`src/rtl/blueberry_pkg.sv`:
```
// Shared definitions for the instruction sequencer: default geometry and
// the control state encoding.
package blueberry_pkg;

    localparam int DEF_WIDTH = 10;
    localparam int DEF_DEPTH = 16;

    typedef enum logic [1:0] {
        LOAD   = 2'd0,
        READY  = 2'd1,
        DRIVE  = 2'd2,
        HALTED = 2'd3
    } seq_state_t;

endpackage

```
`src/rtl/seq_mem.sv`:
```
// Program buffer: DEPTH x WIDTH register array, one synchronous write port
// and one asynchronous read port. Contents are not reset.
module seq_mem
    import blueberry_pkg::*;
#(
    parameter int WIDTH = DEF_WIDTH,
    parameter int DEPTH = DEF_DEPTH
) (
    input  logic                     clk,
    input  logic                     we,
    input  logic [$clog2(DEPTH)-1:0] wAddr,
    input  logic [WIDTH-1:0]         wData,
    input  logic [$clog2(DEPTH)-1:0] rAddr,
    output logic [WIDTH-1:0]         rData
);

    logic [WIDTH-1:0] mem [DEPTH];

    // Store one word per write strobe.
    always_ff @(posedge clk) begin
        if (we) begin
            mem[wAddr] <= wData;
        end
    end

    assign rData = mem[rAddr];

endmodule

```
`src/rtl/instr_sequencer.sv`:
```
// Instruction sequencer: words are loaded into a program buffer in program
// mode, then presented one per external request in run mode. DOE marks the
// single cycle a word is valid toward the bus; the bus tristate lives above.
// Build option: define INSTR_SEQ_LOOP_EN to make the program repeat instead
// of halting after its last word.
module instr_sequencer
    import blueberry_pkg::*;
#(
    parameter int WIDTH = DEF_WIDTH,
    parameter int DEPTH = DEF_DEPTH
) (
    input  logic                     CLKb,
    input  logic                     CLR,
    input  logic                     MODE,
    input  logic                     WR,
    input  logic [WIDTH-1:0]         DIN,
    input  logic                     EXT,
    output logic [WIDTH-1:0]         DOUT,
    output logic                     DOE,
    output logic [$clog2(DEPTH)-1:0] PC,
    output logic [$clog2(DEPTH):0]   COUNT,
    output logic                     FULL,
    output logic                     HALT
);

    localparam int AW = $clog2(DEPTH);
    localparam logic [AW:0] FULL_CNT = (AW+1)'(DEPTH);

    seq_state_t      state, stateNext;
    logic [WIDTH-1:0] doutNext;
    logic            doeNext;
    logic [AW-1:0]   pcNext;
    logic [AW:0]     countNext;
    logic            lastFetch, lastFetchNext;
    logic            memWe;
    logic [WIDTH-1:0] memRdata;
    logic            isLast;
    logic            doFetch;
    logic [AW-1:0]   fetchPc;
    logic            fetchLast;

    seq_mem #(
        .WIDTH (WIDTH),
        .DEPTH (DEPTH)
    ) uMem (
        .clk   (CLKb),
        .we    (memWe),
        .wAddr (COUNT[AW-1:0]),
        .wData (DIN),
        .rAddr (PC),
        .rData (memRdata)
    );

    assign FULL   = (COUNT == FULL_CNT);
    assign HALT   = (state == HALTED);
    assign isLast = ({1'b0, PC} == (COUNT - (AW+1)'(1)));

    // State register plus the registered datapath/control outputs.
    always_ff @(posedge CLKb or posedge CLR) begin
        if (CLR) begin
            state     <= LOAD;
            DOUT      <= '0;
            DOE       <= 1'b0;
            PC        <= '0;
            COUNT     <= '0;
            lastFetch <= 1'b0;
        end else begin
            state     <= stateNext;
            DOUT      <= doutNext;
            DOE       <= doeNext;
            PC        <= pcNext;
            COUNT     <= countNext;
            lastFetch <= lastFetchNext;
        end
    end

    // Next-state and next-output decode; DOE defaults low so it only ever
    // stays high across back-to-back fetches.
    always_comb begin
        stateNext     = state;
        doutNext      = DOUT;
        doeNext       = 1'b0;
        pcNext        = PC;
        countNext     = COUNT;
        lastFetchNext = lastFetch;
        memWe         = 1'b0;
        doFetch       = 1'b0;

`ifdef INSTR_SEQ_LOOP_EN
        fetchPc   = isLast ? '0 : PC + AW'(1);
        fetchLast = 1'b0;
`else
        fetchPc   = PC + AW'(1);
        fetchLast = isLast;
`endif

        if (state == LOAD) begin
            if (MODE) begin
                pcNext        = '0;
                lastFetchNext = 1'b0;
                stateNext     = (COUNT == '0) ? HALTED : READY;
            end else if (WR && !FULL) begin
                memWe     = 1'b1;
                countNext = COUNT + (AW+1)'(1);
            end
        end else if (!MODE) begin
            // Leaving run mode: back to program mode with an empty count.
            stateNext     = LOAD;
            doutNext      = '0;
            pcNext        = '0;
            countNext     = '0;
            lastFetchNext = 1'b0;
        end else begin
            case (state)
                READY: begin
                    doFetch = EXT;
                end
                DRIVE: begin
                    if (lastFetch) begin
                        stateNext     = HALTED;
                        lastFetchNext = 1'b0;
                    end else if (EXT) begin
                        doFetch = 1'b1;
                    end else begin
                        stateNext = READY;
                    end
                end
                default: begin
                end
            endcase

            if (doFetch) begin
                doutNext      = memRdata;
                doeNext       = 1'b1;
                pcNext        = fetchPc;
                lastFetchNext = fetchLast;
                stateNext     = DRIVE;
            end
        end
    end

endmodule

```
`config.mk`:
```
export PLATFORM = asap7
export DESIGN_NAME = instr_sequencer
export DESIGN_NICKNAME = d
export VERILOG_FILES = /design/src/rtl/blueberry_pkg.sv /design/src/rtl/seq_mem.sv /design/src/rtl/instr_sequencer.sv
export SDC_FILE = /design/constraint.sdc
export NUM_CORES = 1
export LEC_CHECK = 0
export ABC_CLOCK_PERIOD_IN_PS = 280
export BUFFER_PORTS_ARGS = -buffer_cell BUFx3_ASAP7_75t_R
export CAP_MARGIN = 15
export CORE_MARGIN = 1
export CORE_UTILIZATION = 51
export CORNER = BC
export CTS_CLUSTER_SIZE = 8
export DETAILED_ROUTE_END_ITERATION = 16
export PLACE_DENSITY = 0.69
export SYNTH_ARGS = -nofsm -noshare
export SYNTH_HDL_FRONTEND = slang
export SYNTH_SLANG_ARGS = --single-unit
```
`constraint.sdc`:
```
# times in ps, capacitances in fF
create_clock -name CLKb -period 280 [get_ports CLKb]
set_clock_uncertainty 20 [all_clocks]
set_input_delay 56 -clock CLKb [delete_from_list [all_inputs] [get_ports CLKb]]
set_output_delay 56 -clock CLKb [all_outputs]
set_load 10 [all_outputs]
```
`asap7_excerpts/config.mk`:
```
# Excerpt of asap7/config.mk
# The design's config.mk overrides what is set with ?=.
export DONT_USE_CELLS          = *x1p*_ASAP7* *xp*_ASAP7*
export DONT_USE_CELLS          += SDF* ICG*
export IO_PLACER_H             ?= M4
export IO_PLACER_V             ?= M5
export PLACE_DENSITY ?= 0.60
export MIN_ROUTING_LAYER       ?= M2
export MIN_CLK_ROUTING_LAYER   ?= M4
export MAX_ROUTING_LAYER       ?= M7
```
`asap7_excerpts/tech.lef`:
```
# Excerpt of asap7/lef/asap7_tech_1x_201209.lef
LAYER M1
  TYPE ROUTING ;
  DIRECTION VERTICAL ;
  PITCH 0.036 ;
  WIDTH 0.018 ;
END M1
LAYER M2
  TYPE ROUTING ;
  DIRECTION HORIZONTAL ;
  WIDTH 0.018 ;
  PITCH 0.045 0.036 ;
END M2
LAYER M3
  TYPE ROUTING ;
  DIRECTION VERTICAL ;
  PITCH 0.036 ;
  WIDTH 0.018 ;
END M3
LAYER M4
  TYPE ROUTING ;
  DIRECTION HORIZONTAL ;
  PITCH 0.048 ;
  WIDTH 0.024 ;
END M4
LAYER M5
  TYPE ROUTING ;
  DIRECTION VERTICAL ;
  PITCH 0.048 ;
  WIDTH 0.024 ;
END M5
LAYER M6
  TYPE ROUTING ;
  DIRECTION HORIZONTAL ;
  PITCH 0.064 ;
  WIDTH 0.032 ;
END M6
LAYER M7
  TYPE ROUTING ;
  DIRECTION VERTICAL ;
  PITCH 0.064 ;
  WIDTH 0.032 ;
  TYPE ROUTING ;
  DIRECTION VERTICAL ;
END M7
# Excerpt of asap7/lef/asap7sc7p5t_28_R_1x_220121a.lef
SITE asap7sc7p5t
  CLASS CORE ;
  SIZE 0.054 BY 0.270 ;
END asap7sc7p5t
```
`asap7_excerpts/setRC.tcl`:
```
# Excerpt of asap7/setRC.tcl
# Resistance in kohm and capacitance in fF, per um of wire. Final timing uses extracted values instead.
set_layer_rc -layer M2 -resistance 4.62311E-02 -capacitance 1.84542E-01
set_layer_rc -layer M3 -resistance 3.63251E-02 -capacitance 1.53955E-01
set_layer_rc -layer M4 -resistance 2.03083E-02 -capacitance 1.89434E-01
set_layer_rc -layer M5 -resistance 1.93005E-02 -capacitance 1.71593E-01
set_layer_rc -layer M6 -resistance 1.18619E-02 -capacitance 1.76146E-01
set_layer_rc -layer M7 -resistance 1.25311E-02 -capacitance 1.47030E-01
set_wire_rc -signal -resistance 3.23151E-02 -capacitance 1.73323E-01
set_wire_rc -clock -resistance 5.13971E-02 -capacitance 1.44549E-01
```
`asap7_excerpts/cells.lib`:
```
/* Parts of the Liberty data used for synthesis and timing (excerpt, values as in the source).
   Cells: for some kinds of gate, the type with the most total area after synthesis (run 1). It also
   covers part of the worst setup path after synthesis (run 1). Some of that path's arcs have their
   delay table, with only the index points near the path's slews and loads. Of an arc's conditions,
   only those that set its delay on the path are kept. All files have the units and conditions of
   the first. Other cells, attributes and tables are omitted. */
/* asap7/lib/NLDM/asap7sc7p5t_AO_RVT_FF_nldm_211120.lib.gz */
library (asap7sc7p5t_AO_RVT_FF_nldm_211120) {
  delay_model : table_lookup;
  capacitive_load_unit (1,ff);
  leakage_power_unit : "1pW";
  time_unit : "1ps";
  voltage_unit : "1V";
  input_threshold_pct_fall : 50;
  input_threshold_pct_rise : 50;
  nom_temperature : 0;
  nom_voltage : 0.77;
  output_threshold_pct_fall : 50;
  output_threshold_pct_rise : 50;
  slew_lower_threshold_pct_fall : 10;
  slew_lower_threshold_pct_rise : 10;
  slew_upper_threshold_pct_fall : 90;
  slew_upper_threshold_pct_rise : 90;
  operating_conditions (PVT_0P77V_0C) {
    process : 1;
    temperature : 0;
    voltage : 0.77;
  }
  lu_table_template (delay_template_7x7_x1) {
    variable_1 : input_net_transition;
    variable_2 : total_output_net_capacitance;
  }
  cell (AO21x1_ASAP7_75t_R) {
    area : 0.08748;
    leakage_power () {
      value : 82.0151;
    }
    pin (Y) {
      direction : output;
      function : "(A1 * A2) + (B)";
      max_capacitance : 46.08;
      timing () {
        related_pin : "B";
        timing_sense : positive_unate;
        timing_type : combinational;
        when : "(!A1 * A2)";
        cell_fall (delay_template_7x7_x1) {
          index_1 ("10, 20");
          index_2 ("0.72, 1.44");
          values ( \
            "16.1007, 18.2854", \
            "18.1893, 20.3957" \
          );
        }
      }
    }
    pin (A1) {
      direction : input;
      capacitance : 0.620008;
    }
    pin (A2) {
      direction : input;
      capacitance : 0.634173;
    }
    pin (B) {
      direction : input;
      capacitance : 0.634463;
    }
  }
}
/* asap7/lib/NLDM/asap7sc7p5t_INVBUF_RVT_FF_nldm_220122.lib.gz */
library (asap7sc7p5t_INVBUF_RVT_FF_nldm_211120) {
  lu_table_template (delay_template_7x7_x1) {
    variable_1 : input_net_transition;
    variable_2 : total_output_net_capacitance;
  }
  cell (BUFx2_ASAP7_75t_R) {
    area : 0.0729;
    pin (Y) {
      direction : output;
      function : "A";
      max_capacitance : 92.16;
      timing () {
        related_pin : "A";
        timing_sense : positive_unate;
        timing_type : combinational;
        cell_rise (delay_template_7x7_x1) {
          index_1 ("5, 10");
          index_2 ("5.76, 11.52, 23.04");
          values ( \
            "19.2469, 27.0069, 42.2618", \
            "20.7855, 28.5441, 43.7948" \
          );
        }
      }
    }
    pin (A) {
      direction : input;
      capacitance : 0.577042;
    }
  }
  cell (INVx1_ASAP7_75t_R) {
    area : 0.04374;
    pin (Y) {
      direction : output;
      function : "!A";
      max_capacitance : 46.08;
      timing () {
        related_pin : "A";
        timing_sense : negative_unate;
        timing_type : combinational;
        cell_rise (delay_template_7x7_x1) {
          index_1 ("20, 40");
          index_2 ("11.52, 23.04");
          values ( \
            "38.7117, 68.7532", \
            "45.8807, 76.0423" \
          );
        }
      }
    }
    pin (A) {
      direction : input;
      capacitance : 0.683716;
    }
  }
}
/* asap7/lib/NLDM/asap7sc7p5t_SIMPLE_RVT_FF_nldm_211120.lib.gz */
library (asap7sc7p5t_SIMPLE_RVT_FF_nldm_250407) {
  lu_table_template (delay_template_7x7) {
    variable_1 : input_net_transition;
    variable_2 : total_output_net_capacitance;
  }
  cell (AND2x2_ASAP7_75t_R) {
    area : 0.08748;
    pin (Y) {
      direction : output;
      function : "(A * B)";
      max_capacitance : 92.16;
      timing () {
        related_pin : "A";
        timing_sense : positive_unate;
        timing_type : combinational;
        cell_rise (delay_template_7x7) {
          index_1 ("10, 20, 40, 80");
          index_2 ("1.44, 2.88");
          values ( \
            "15.6383, 18.1461", \
            "17.3846, 19.9057", \
            "19.8962, 22.4671", \
            "23.2849, 25.939" \
          );
        }
      }
    }
    pin (A) {
      direction : input;
      capacitance : 0.565527;
    }
    pin (B) {
      direction : input;
      capacitance : 0.577011;
    }
  }
  cell (NOR2x1_ASAP7_75t_R) {
    area : 0.08748;
    cell_leakage_power : 45.8729;
    leakage_power () {
      value : 45.8729;
    }
    pin (Y) {
      direction : output;
      function : "(!A * !B)";
      max_capacitance : 46.08;
      timing () {
        related_pin : "B";
        timing_sense : negative_unate;
        timing_type : combinational;
        cell_fall (delay_template_7x7) {
          index_1 ("20, 40");
          index_2 ("0.72, 1.44");
          values ( \
            "8.81029, 11.4265", \
            "11.1162, 14.5169" \
          );
        }
      }
    }
    pin (A) {
      direction : input;
      capacitance : 1.08944;
    }
    pin (B) {
      direction : input;
      capacitance : 1.10419;
    }
  }
}
/* asap7/lib/NLDM/asap7sc7p5t_SEQ_RVT_FF_nldm_220123.lib */
library (asap7sc7p5t_SEQ_RVT_FF_nldm_220123) {
  cell (DFFHQNx1_ASAP7_75t_R) {
    area : 0.2916;
    leakage_power () {
      value : 150.698;
    }
    pin (QN) {
      direction : output;
      function : "IQN";
      max_capacitance : 46.08;
    }
    pin (CLK) {
      direction : input;
      capacitance : 0.52201;
    }
    pin (D) {
      direction : input;
      capacitance : 0.62135;
    }
    ff (IQN,IQNN) {
      clocked_on : "CLK";
      next_state : "!D";
    }
  }
}
```
## Yosys cells after proc, flatten, opt, wreduce, memory -nomap -nowiden

Memories as Yosys holds them, arrays and structs flattened.
Cells that the tools add are included.

- Flip-flop bits (word level): 23
- Bits in writable memories: 160
- Input port bits: 15
- Output and inout port bits: 22
- Word-level logic and storage cells: 68
- Memories: 1

- $add $sub $neg: 3
- Eq/ne operators: 11
- Multiplexer cells: 36
- Bitwise logic cells: 2
- Reduce and logical (&&, ||, !) cells: 9

Memory list:

| memory | words | bits a word | read ports | clocked after memory_dff | write ports | RTL line | source |
|---|---|---|---|---|---|---|---|
| uMem.mem | 16 | 10 | 1 | 0 | 1 | seq_mem.sv:17 | `logic [WIDTH-1:0] mem [DEPTH];` |

Operators with widths:

| kind | number |
|---|---|
| 2-to-1 mux 10 bit | 2 |
| 2-to-1 mux 5 bit | 4 |
| 2-to-1 mux 1 bit | 17 |
| 2-to-1 mux 2 bit | 8 |
| 2-to-1 mux 4 bit | 4 |
| AND reduction 2 bit | 4 |
| adder 5 x 1 -> 5 bit (second input constant) | 1 |
| == test 4 x 5 -> 1 bit | 1 |
| == test 5 bit (second input constant) | 1 |
| logical NOT 5 bit | 1 |
| != test 5 x 2 -> 1 bit (second input constant) | 1 |
| subtractor 5 x 1 -> 5 bit (second input constant) | 1 |
| adder 4 x 1 -> 4 bit (second input constant) | 1 |
| == test 2 bit (second input constant) | 2 |
| != test 2 x 1 -> 1 bit (second input constant) | 2 |
| != test 4 x 1 -> 1 bit (second input constant) | 1 |
| != test 3 x 1 -> 1 bit (second input constant) | 1 |
| AND reduction 3 bit | 1 |
| == test 2 x 1 -> 1 bit (second input constant) | 1 |
| logical NOT 2 bit | 1 |
| != test 2 bit (second input constant) | 1 |
| inverter 1 bit | 2 |
| one-hot mux 1 bit (2 select lines) | 1 |
| logical AND 1 bit | 1 |
| logical NOT 1 bit | 1 |

## Logic depth before layout (Yosys ltp)

Gate-level depths: netlist (run 1).

- Depth after elaboration: 8
- Gate-level depth with buffers: 8
- Mapped depth without buffers: 5

## Modules after synthesis

A second synthesis (run 1) with hierarchy kept.

- Cells, all modules: 986
- Area, all modules: 128.800 µm²

Modules (own cells, without submodules):

| module | times used | cells each | area each (µm²) | sequential area each (µm²) |
|---|---|---|---|---|
| seq_mem | 1 | 853 | 109.889 | 46.656 |
| instr_sequencer | 1 | 133 | 18.910 | 8.719 |

## Worst setup path before layout (run 1)

Ideal clock, no wire load.

- Path kind: reg-to-reg
- From: register COUNT[0]
- To: memory uMem.mem[1][0] (netlist name)
- Setup time: 7.8 ps
- Data arrival time: 202.8 ps
- Required time: 252.2 ps
- Path slack: 49.4 ps
- Stages on the path, launching flop included: 7
- Buffers on the path: 1
- Period minus slack after synthesis: 230.6 ps
- Cell sequence: DFFASRHQNx1 > INVx1 > AND4x1 > AND2x2 > BUFx2 > NOR2x1 > AO21x1

- Word-level cells in the longest chain between the ends: 8

RTL lines:

| element | RTL line | source |
|---|---|---|
| start, declared | instr_sequencer.sv:21 | `output logic [$clog2(DEPTH):0] COUNT,` |
| start signal, assigned | instr_sequencer.sv:72 | `COUNT <= countNext;` |
| == test 5 bit | instr_sequencer.sv:54 | `assign FULL = (COUNT == FULL_CNT);` |
| logical NOT 1 bit | instr_sequencer.sv:102 | `end else if (WR && !FULL) begin` |
| logical AND 1 bit | instr_sequencer.sv:102 |  |
| 2-to-1 mux 1 bit | instr_sequencer.sv:102 |  |
| 2-to-1 mux 1 bit | instr_sequencer.sv:98 | `if (MODE) begin` |
| 2-to-1 mux 1 bit | instr_sequencer.sv:97 | `if (state == LOAD) begin` |
| 2-to-1 mux 1 bit | seq_mem.sv:21 | `if (we) begin` |
| 2-to-1 mux 1 bit (not written as such) | seq_mem.sv:22 | `mem[wAddr] <= wData;` |
| end, declared | seq_mem.sv:17 |  |

Parallel ways exist; a longest one is shown, timed or not.

## Worst setup path in the final report (run 1)

- From: register PC[0]
- To: output PC[0]

RTL lines:

| element | RTL line | source |
|---|---|---|
| start, declared | instr_sequencer.sv:20 | `output logic [$clog2(DEPTH)-1:0] PC,` |
| start signal, assigned | instr_sequencer.sv:71 | `PC <= pcNext;` |

No word-level cell between the ends.

## Use of the excerpt's cells after synthesis (run 1)

Cells by type:

| cell type | number | area of all instances (µm²) |
|---|---|---|
| DFFHQNx1 | 160 | 46.656 |
| NOR2x1 | 166 | 14.522 |
| AO21x1 | 153 | 13.384 |
| INVx1 | 106 | 4.636 |
| BUFx2 | 55 | 4.010 |
| AND2x2 | 23 | 2.012 |
| other types (23) | 322 | 40.139 |
| total | 985 | 125.359 |

## Worst setup path after synthesis (run 1), arc by arc

Ideal clock, no wire load.

- Path kind: reg-to-reg
- Launch clock arrival: 0.0 ps

Arc by arc:

| cell type | arc | transitions | input slew (ps) | fanout | load capacitance (fF) | cell delay (ps) | output arrival (ps) |
|---|---|---|---|---|---|---|---|
| DFFASRHQNx1 | CLK to QN | rise to fall | 0.0 | 5 | 4.05 | 49.1 | 49.1 |
| INVx1 | A to Y | fall to rise | 32.4 | 5 | 12.49 | 45.7 | 94.8 |
| AND4x1 | A to Y | rise to rise | 77.3 | 4 | 2.28 | 37.5 | 132.3 |
| AND2x2 | A to Y | rise to rise | 20.6 | 2 | 1.15 | 17.0 | 149.3 |
| BUFx2 | A to Y | rise to rise | 7.8 | 10 | 11.04 | 27.2 | 176.5 |
| NOR2x1 | B to Y | rise to fall | 35.4 | 1 | 0.63 | 10.2 | 186.7 |
| AO21x1 | B to Y | fall to fall | 11.5 | 1 | 0.62 | 16.1 | 202.8 |

- Data arrival time: 202.8 ps
- Required time: 252.2 ps
- Path slack: 49.4 ps

==> flow_metrics.tcl, run 1 <==
set metrics [dict create \
    power.total_w 0.00266 \
    stdcell_area_um2 137 \
    maxSlewViolCount 0 \
    hold_viol_final 0 \
    std_cell_rows 57 \
    area_delta_synth_final_pct 9.12 \
    yosysTopAreaCell "DFFHQNx1" \
    synth_comb_area_leader "compound AO/OA/AOI/OAI gates" \
    grt_pass1_vias 7328 \
    dieHeight_um 17.7 \
    arrival_ps 199 \
    cp.required_ps 204 \
    rsz0062_at_grt "yes" \
    ant_nets 0 \
    ys_seq_area_share_pct 44.2 \
    hold_path.class "in2reg" \
    critPathKind "reg2out" \
    worstSetupStartpoint "PC[0]$_DFFE_PP0P_" \
    ir_drop_uv 13300 \
    finalCriticalPeriod_ps 275 \
    insertion_delay_ps 66 \
    synth_compound_area_share_pct 24.6 \
    start_util_pct 52.2 \
    place_hpwl_um 1550 \
    synth_top_area_share_pct 37.2 \
    wl_per_cell_um 2.11 \
    endpoint_kind "output port" \
    drc 0 \
    synthAdderAreaFrac_pct 0 \
    max_cap_violations 0 \
    core_um2 240 \
    critPathLaunchType "register" \
    nets 1032 \
    grt_max_degree 47 \
    p_per_area_nw_per_um2 19400 \
    clk_pin_slew_worst_paths_ps 14 \
    final_util_pct 57.0 \
    grt_overflow 0 \
    syn_avg_cell_area_um2 0.127 \
    regArea_um2 55.4 \
    grt_pass1_wl_um 3740 \
    cts_max_level 4 \
    min_path_cells 3 \
    die-width_um 17.7 \
    synth_area_leaders "DFFHQNx1, NOR2x1, AO21x1" \
    synthesis.area_um2 125 \
    die_area_um2 313 \
    status "completed" \
    path_max_fanout 34 \
    final_common_cell "NOR2x1" \
    ys_ff_latch 183 \
    gp_congestion 0.548 \
    dp.cells 1097 \
    ys_warn_count 1 \
    root_buffer "BUFx4" \
    nFillCells 1228 \
    post_drt_via_cell_ratio 7.27 \
    instances_no_fill 1144 \
    drive_above_1_share_pct 25.5 \
    cts.path.max_buffers 2 \
    worst_pin_slew_ps 150 \
    num_vias 8319 \
    ys.flop_type "DFFHQNx1" \
    cts_sinks 183 \
    multi_input_area_um2 58.8 \
    rr_worst_depth 6 \
    period_share_pct 98.3 \
    synthXorXnorAreaFrac_pct 0.384 \
    r2r_slack_ps 47 \
    track_usage_pct 9.22 \
    reg2reg_from "PC[0]$_DFFE_PP0P_" \
    timing.rr.end "DOUT[3]$_DFFE_PP0P_" \
    detail_route.first_pass.iterations 4 \
    crit_end "PC[0]" \
    layout_common_cells "NOR2x1, DFFHQNx1, AO21x1" \
    io_buffers 36 \
    synthDistinctLibCells 29 \
    io-pin-count 37 \
    placed_area_um2 128 \
    leakagePower_nw 88.3 \
    async_reset_ff_share_pct 12.6 \
    relSlewSlack_pct 53.0 \
    cts_made_buffers 17 \
    diodes 0 \
    synth-simple-area-share_pct 21.9 \
    setup_viol 0 \
    fmax_mhz 3630 \
    syn_inst 985 \
    cts_tree "built" \
    drt_iter0_markers 195 \
    wirelength_um 2410 \
]
## worst min-delay path by stage
stage	start	end	slack [ps]
2_1_floorplan	uMem.mem[9][6]$_DFFE_PP_	uMem.mem[9][6]$_DFFE_PP_	25
3_3_place_gp	uMem.mem[9][6]$_DFFE_PP_	uMem.mem[9][6]$_DFFE_PP_	26
3_5_place_dp	uMem.mem[9][6]$_DFFE_PP_	uMem.mem[9][6]$_DFFE_PP_	26
4_1_cts	MODE	state[0]$_DFFE_PP0P_	4
5_1_grt	MODE	state[0]$_DFFE_PP0P_	4
6_report	MODE	state[0]$_DFFE_PP0P_	6
## repair_timing
item | CTS | global route
resized for setup | 3 | 2
hold buffers | 13 | 0
setup buffers | 2 | 0
setup endpoints to repair | 2 | 2
hold endpoints to repair | 86 | 0
## registers in the layout (all words and copies together), names as in the netlist
signal and flops:
lastFetch 1, DOE 1, state 2, uMem.mem 160, COUNT 5, PC 4
DOUT 10
## layer usage
layer	track usage, %	vias to the layer above	wire length, um
M7	0	-	0
M6	0	0	0
M5	1.50	0	31
M4	2.28	36	207
M3	17.8	387	1130
M2	23.4	4565	1040
M1	-	3331	-
## per-stage QoR
step	setup TNS, ps	setup WS [ps]	hold slack, ps
2_1_floorplan	0	49.4	24.9
3_3_place_gp	0	39.6	26.3
3_5_place_dp	0	37.8	26.2
4_1_cts	0	2.32	3.71
5_1_grt	-0.375	-0.375	3.74
6_report	0	4.66	5.59
## area by class of cell
type | instances | share of cell area (%)
timing repair buffer | 70 | 4.62
clock buffer | 23 | 3.73
tap | 114 | 2.43
clock inverter | 9 | 1.53
tie | 23 | 0.735
multi-input combinational | 614 | 43.0
inverter | 108 | 3.49
sequential | 183 | 40.5
## worst max-delay path, stage by stage (launching register included)
cell and delay (ps):
DFFASRHQNx1 43, BUFx6f 21, BUFx12f 22, INVx3 14, BUFx4f 21
## report_power, final
part           internal [W]  total [W]  switching [W]  leakage [nW]
combinational      0.000259   0.000517       0.000258          59.6
clock              0.000546   0.000967       0.000421          5.81
sequential          0.00110    0.00117      0.0000701          22.9
total               0.00191    0.00266       0.000749          88.3
## Yosys cell counts, types with 2 or more instances
cell type	n
OR3x1	5
AND2x2	23
BUFx2	55
AND3x1	12
OAI21x1	4
NOR2x1	166
DFFASRHQNx1	23
XOR2x2	2
OA211x2	84
OR4x1	4
OA21x2	5
AND4x1	7
AO32x1	13
BUFx3	19
INVx2	2
NAND2x1	90
OA33x2	20
AO21x1	153
INVx1	106
AO21x2	20
BUFx6f	5
DFFHQNx1	160
## kinds of logic after synthesis
logic type | after synthesis
buffers and inverters | 187
AND/OR/NAND/NOR | 310
other | 1
AO/OA/AOI/OAI | 301
XOR/XNOR | 3
flip-flops | 183
No activity file was read; power rests on OpenSTA's default activity.
==> run 2, diff against run 1 <==
Settings changed: ABC_AREA set to 1.
==> flow_metrics.tcl, run 2 <==
set metrics [dict create \
    status "completed" \
    final_common_cell "NOR2x1" \
    std_cell_rows 64 \
    detail_route.first_pass.iterations 3 \
    endpoint_kind "output port" \
    num_vias 10300 \
    drc 0 \
    final_util_pct 56.1 \
    largestRegisters "uMem.mem x160, DOUT x10, COUNT x5" \
    grt_pass1_wl_um 5140 \
    fmax_mhz 3640 \
    cts_max_level 4 \
    core_um2 300 \
    regMostFlops "uMem.mem" \
    period_share_pct 98.1 \
    relSlewSlack_pct 54.6 \
    power.total_w 0.00397 \
    ys.flop_type "DFFHQNx1" \
    leakagePower_nw 105 \
    ys_top_cells_by_count "NOR2x1, DFFHQNx1, OA21x2" \
    start_util_pct 51.5 \
    ir_drop_uv 8090 \
    area_delta_synth_final_pct 8.79 \
    synthXorXnorAreaFrac_pct 0.623 \
    dieHeight_um 19.4 \
    use_m3_pct 21.7 \
    setup_viol 0 \
    finalCriticalPeriod_ps 275 \
    wl_per_cell_um 2.28 \
    cts.path.max_buffers 2 \
    nets 1343 \
    async_reset_ff_share_pct 12.6 \
    path_cells "INVx2 > BUFx6f > BUFx4f" \
    die_area_um2 376 \
    syn_inst 1283 \
    syn_avg_cell_area_um2 0.120 \
    synthAdderAreaFrac_pct 0 \
    ys_ff_latch 183 \
    die-width_um 19.4 \
    crit_slowest_cell "DFFASRHQNx1" \
    max_cap_violations 0 \
    grtUsagem4_pct 2.09 \
    critPathKind "reg2out" \
    hold_viol_final 0 \
    synth_compound_area_share_pct 23.3 \
    grt_overflow 0 \
    cts_sinks 183 \
    post_drt_via_cell_ratio 7.02 \
    gp_congestion 0.603 \
    synth_area_leaders "DFFHQNx1, NOR2x1, OA21x2" \
    grt_pass1_vias 9172 \
    cts_tree "built" \
    drt_iter0_markers 177 \
    crit_family "buffers and inverters" \
    yosysTopAreaCell "DFFHQNx1" \
    grt_max_degree 41 \
    largest_register_ffs 160 \
    diodes 0 \
    critPathLaunchType "register" \
    synth_top_area_share_pct 30.2 \
    slowest_delay_ps 53 \
    use_m2_pct 27.2 \
    synthesis.area_um2 154 \
    clk_pin_slew_worst_paths_ps 16 \
    p_per_area_nw_per_um2 23600 \
    busiest_layer "M2" \
    ant_nets 0 \
    maxSlewViolCount 0 \
    path_max_fanout 27 \
    ys_warn_count 1 \
    wirelength_um 3350 \
    drive_above_1_share_pct 26.5 \
    rsz0062_at_grt "yes" \
    synth-simple-area-share_pct 32.0 \
    arrival_ps 199 \
    path_buf_inv 3 \
    cp.required_ps 204 \
    track_usage_pct 11.0 \
    ys_seq_area_share_pct 35.9 \
    finalHoldWorstSlack_ps 2.46 \
    synthDistinctLibCells 28 \
    io-pin-count 37 \
    cts_made_buffers 17 \
    io_buffers 36 \
    place_hpwl_um 2240 \
    worst_pin_slew_ps 145 \
    root_buffer "BUFx4" \
    insertion_delay_ps 66 \
    layout_common_cells "NOR2x1, DFFHQNx1, OA21x2" \
    synth_most_common_cell "NOR2x1" \
    hold_path.class "in2reg" \
    synth_comb_area_leader "simple AND/OR/NAND/NOR gates" \
    r2r_slack_ps 21 \
]
-- run 2: final timing paths --
kind,depth (start not counted),from,to
worst max-delay path,3,PC[1]$_DFFE_PP0P_,PC[1]
max in group asynchronous,2,CLR,DOUT[6]$_DFFE_PP0P_
worst max register to register,6,state[1]$_DFFE_PP0P_,uMem.mem[0][9]$_DFFE_PP_
worst min register to register,2,uMem.mem[9][1]$_DFFE_PP_,uMem.mem[9][1]$_DFFE_PP_
worst min-delay path,3,DIN[0],uMem.mem[1][0]$_DFFE_PP_
min in group asynchronous,2,CLR,state[1]$_DFFE_PP0P_
-- run 2: cell families after synthesis --
| group | Yosys count |
|---|---|
| XOR/XNOR | 6 |
| buffers and inverters | 224 |
| flip-flops | 183 |
| AO/OA/AOI/OAI | 331 |
| AND/OR/NAND/NOR | 538 |
| other | 1 |
-- run 2: report_power, final --
group / switching (W) / internal (W) / leakage (nW)
Combinational: 0.00113 / 0.000678 / 77.1
Sequential: 0.0000745 / 0.00118 / 23.1
Clock: 0.000437 / 0.000463 / 5.15
Total: 0.00164 / 0.00233 / 105
-- run 2: worst reg2reg max path: stages, from the launching register on --
cell and delay [ps]:
DFFASRHQNx1 52, AND2x2 40, NAND2x2 38, INVx3 19, NAND2x2 38, NAND2x1 27, OAI21x1 8
-- run 2: cell type report --
class / count / area [um2]
Clock buffer: 20 / 4.21
Clock inverter: 12 / 2.61
Fill cell: 1606 / 132
Inverter: 135 / 5.98
Multi-Input combinational cell: 875 / 86.3
Sequential cell: 183 / 55.4
Tap cell: 128 / 3.73
Tie cell: 23 / 1.01
Timing Repair Buffer: 93 / 8.72
-- run 2: routing by layer --
metal / share of wire, % / vias to the layer above / routed length, um
M7: 0 / - / 0
M6: 0 / 0 / 0
M5: 1.9 / 0 / 65
M4: 8.7 / 61 / 292
M3: 48 / 461 / 1610
M2: 41 / 5727 / 1390
M1: - / 4058 / -
-- run 2: timing repair --
item | CTS | global route
resized for setup | 0 | 4
endpoints found under the setup margin | 2 | 4
hold buffers | 5 | 5
pin swaps | 2 | 0
setup buffers | 3 | 3
hold endpoints to repair | 16 | 6
-- run 2: through the flow --
stage | std cells | TNS [ps] | setup WS, ps | area [um2]
after detailed placement | 1422 | 0 | 25.0 | 160
after global routing | 1469 | -1.63 | -1.63 | 168
after floorplan | 1305 | 0 | 12.3 | 155
final | 1469 | 0 | 5.35 | 168
after CTS | 1461 | 0 | 1.74 | 167
after global placement | 1422 | 0 | 26.0 | 160
==> run 3, diff against run 2 <==
Settings changed: ABC_CLOCK_PERIOD_IN_PS 280 to not set, CORE_UTILIZATION 51 to 55, HOLD_SLACK_MARGIN set to 6.0, PLACE_DENSITY 0.69 to 0.73.
==> flow_metrics.tcl, run 3 (synthesis results as in run 2) <==
set metrics [dict create \
    status "completed" \
    drive_above_1_share_pct 26.6 \
    io_buffers 36 \
    hold_viol_final 0 \
    largest_register_ffs 160 \
    fmax_mhz 3650 \
    die-width_um 18.8 \
    endpoint_kind "output port" \
    dieHeight_um 18.8 \
    gp_congestion 0.594 \
    internal-power_w 0.00237 \
    die_area_um2 352 \
    start_util_pct 56.2 \
    nFillCells 1474 \
    leakagePower_nw 105 \
    path_cells "INVx1 > BUFx6f > BUFx4f" \
    crit_family "buffers and inverters" \
    grt_pass1_vias 9267 \
    switching_power_w 0.00165 \
    cts_tree "built" \
    ant_nets 0 \
    clk_pin_slew_worst_paths_ps 16 \
    nets 1346 \
    p_sw_share_pct 41.0 \
    regArea_um2 55.4 \
    p_per_area_nw_per_um2 23900 \
    root_buffer "BUFx4" \
    wl_per_cell_um 2.23 \
    hold_path.class "in2reg" \
    crit_slowest_cell "DFFASRHQNx1" \
    track_usage_pct 11.5 \
    diodes 0 \
    worst_pin_slew_ps 184 \
    wirelength_um 3270 \
    max_cap_violations 0 \
    final_common_cell "NOR2x1" \
    cts_max_level 4 \
    grt_max_degree 50 \
    regMostFlops "uMem.mem" \
    multi_input_area_um2 86.3 \
    finalCriticalPeriod_ps 274 \
    arrival_ps 198 \
    grt_overflow 0 \
    stdcell_area_um2 168 \
    drt_iter0_markers 209 \
    post_drt_via_cell_ratio 7.16 \
    cts_sinks 183 \
    core_um2 275 \
    path_max_fanout 30 \
    slowest_delay_ps 47 \
    relSlewSlack_pct 42.4 \
    grt_pass1_wl_um 5010 \
    cts_made_buffers 17 \
    detail_route.first_pass.iterations 4 \
    placed_area_um2 159 \
    io-pin-count 37 \
    ir_drop_uv 16300 \
    drc 0 \
    period_share_pct 97.8 \
    tns_ps 0 \
    cts.path.max_buffers 2 \
    cp.required_ps 204 \
    area_delta_synth_final_pct 8.83 \
    largestRegisters "uMem.mem x160, DOUT x10, COUNT x5" \
    layout_common_cells "NOR2x1, DFFHQNx1, OA21x2" \
    insertion_delay_ps 65 \
    std_cell_rows 61 \
    path_buf_inv 3 \
    critPathLaunchType "register" \
    setup_viol 0 \
    power_frac_seq_pct 31.4 \
    num_vias 10500 \
    critPathKind "reg2out" \
    clkPwrFrac_pct 22.8 \
    rsz0062_at_grt "no" \
    maxSlewViolCount 0 \
    comb_power_share_pct 45.8 \
    place_hpwl_um 2220 \
]
[run 3: cell count changes in the layout (fill, tap and decap cells not counted), moves of 2 or more]
cell and delta:
BUFx3 +5, BUFx6f -5, BUFx2 +2, BUFx4f +2, INVx2 -2, INVx6 -2
[run 3: timing repair]
| action | CTS | global route |
|---|---|---|
| pin swaps | 0 | 1 |
| gates resized for setup | 7 | 2 |
| hold buffers | 12 | 0 |
| endpoints found under the hold margin | 124 | 0 |
| setup buffers | 3 | 4 |
| endpoints found under the setup margin | 3 | 3 |
[run 3: through the flow]
stage	hold slack [ps]	std cells	setup slack [ps]	util [%]	power, W
after global routing	7.91	1466	2.35	61.1	0.00411
after global placement	25.5	1415	25.6	58.0	0.00307
final	9.31	1466	6.18	61.1	0.00401
after detailed placement	25.4	1415	21.8	58.0	0.00308
after CTS	9.84	1462	1.89	61.0	0.00398
after floorplan	21.2	1305	12.3	-	0.00283
[run 3: final timing paths]
| check | from | end | slack [ps] | cells past startpoint |
|---|---|---|---|---|
| hold / removal | DIN[4] | uMem.mem[2][4]$_DFFE_PP_ | 9 | 4 |
| max in group asynchronous | CLR | PC[3]$_DFFE_PP0P_ | 195 | 3 |
| min in group asynchronous | CLR | COUNT[2]$_DFFE_PP0P_ | 16 | 3 |
| setup reg to reg | PC[0]$_DFFE_PP0P_ | DOUT[4]$_DFFE_PP0P_ | 8 | 8 |
| hold reg to reg | uMem.mem[15][7]$_DFFE_PP_ | uMem.mem[15][7]$_DFFE_PP_ | 27 | 2 |
| setup / recovery | PC[0]$_DFFE_PP0P_ | PC[0] | 6 | 3 |
[run 3: power by group through the flow]
stage / Sequential (W) / Clock, W / Combinational (W)
final: 0.00126 / 0.000916 / 0.00184
after global routing: 0.00127 / 0.000946 / 0.00190
after CTS: 0.00126 / 0.000916 / 0.00181
after detailed placement: 0.00130 / 0 / 0.00178
after global placement: 0.00130 / 0 / 0.00177
after floorplan: 0.00128 / 0 / 0.00155
[run 3: worst min-delay path, stage by stage]
cell and delay (ps):
BUFx2 10, BUFx3 22, NOR2x1 11, NOR2x1 7
[run 3: area by class of cell]
| type | count | share of cell area, % |
|---|---|---|
| Tie cell | 23 | 0.599 |
| Clock inverter | 11 | 1.46 |
| Timing Repair Buffer | 96 | 5.26 |
| Clock buffer | 21 | 2.66 |
| Multi-Input combinational cell | 875 | 51.4 |
| Inverter | 135 | 3.57 |
| Tap cell | 122 | 2.12 |
| Sequential cell | 183 | 33.0 |
[run 3: routing by layer]
layer  vias up  track usage, %  routed length [um]  part of all wire [%]
M7           -               0                   0                     0
M6           0               0                   3                 0.092
M5           2            1.65                  39                   1.2
M4          44            2.11                 310                   9.5
M3         591            22.8                1570                    48
M2        5789            29.6                1350                    41
M1        4064               -                   -                     -
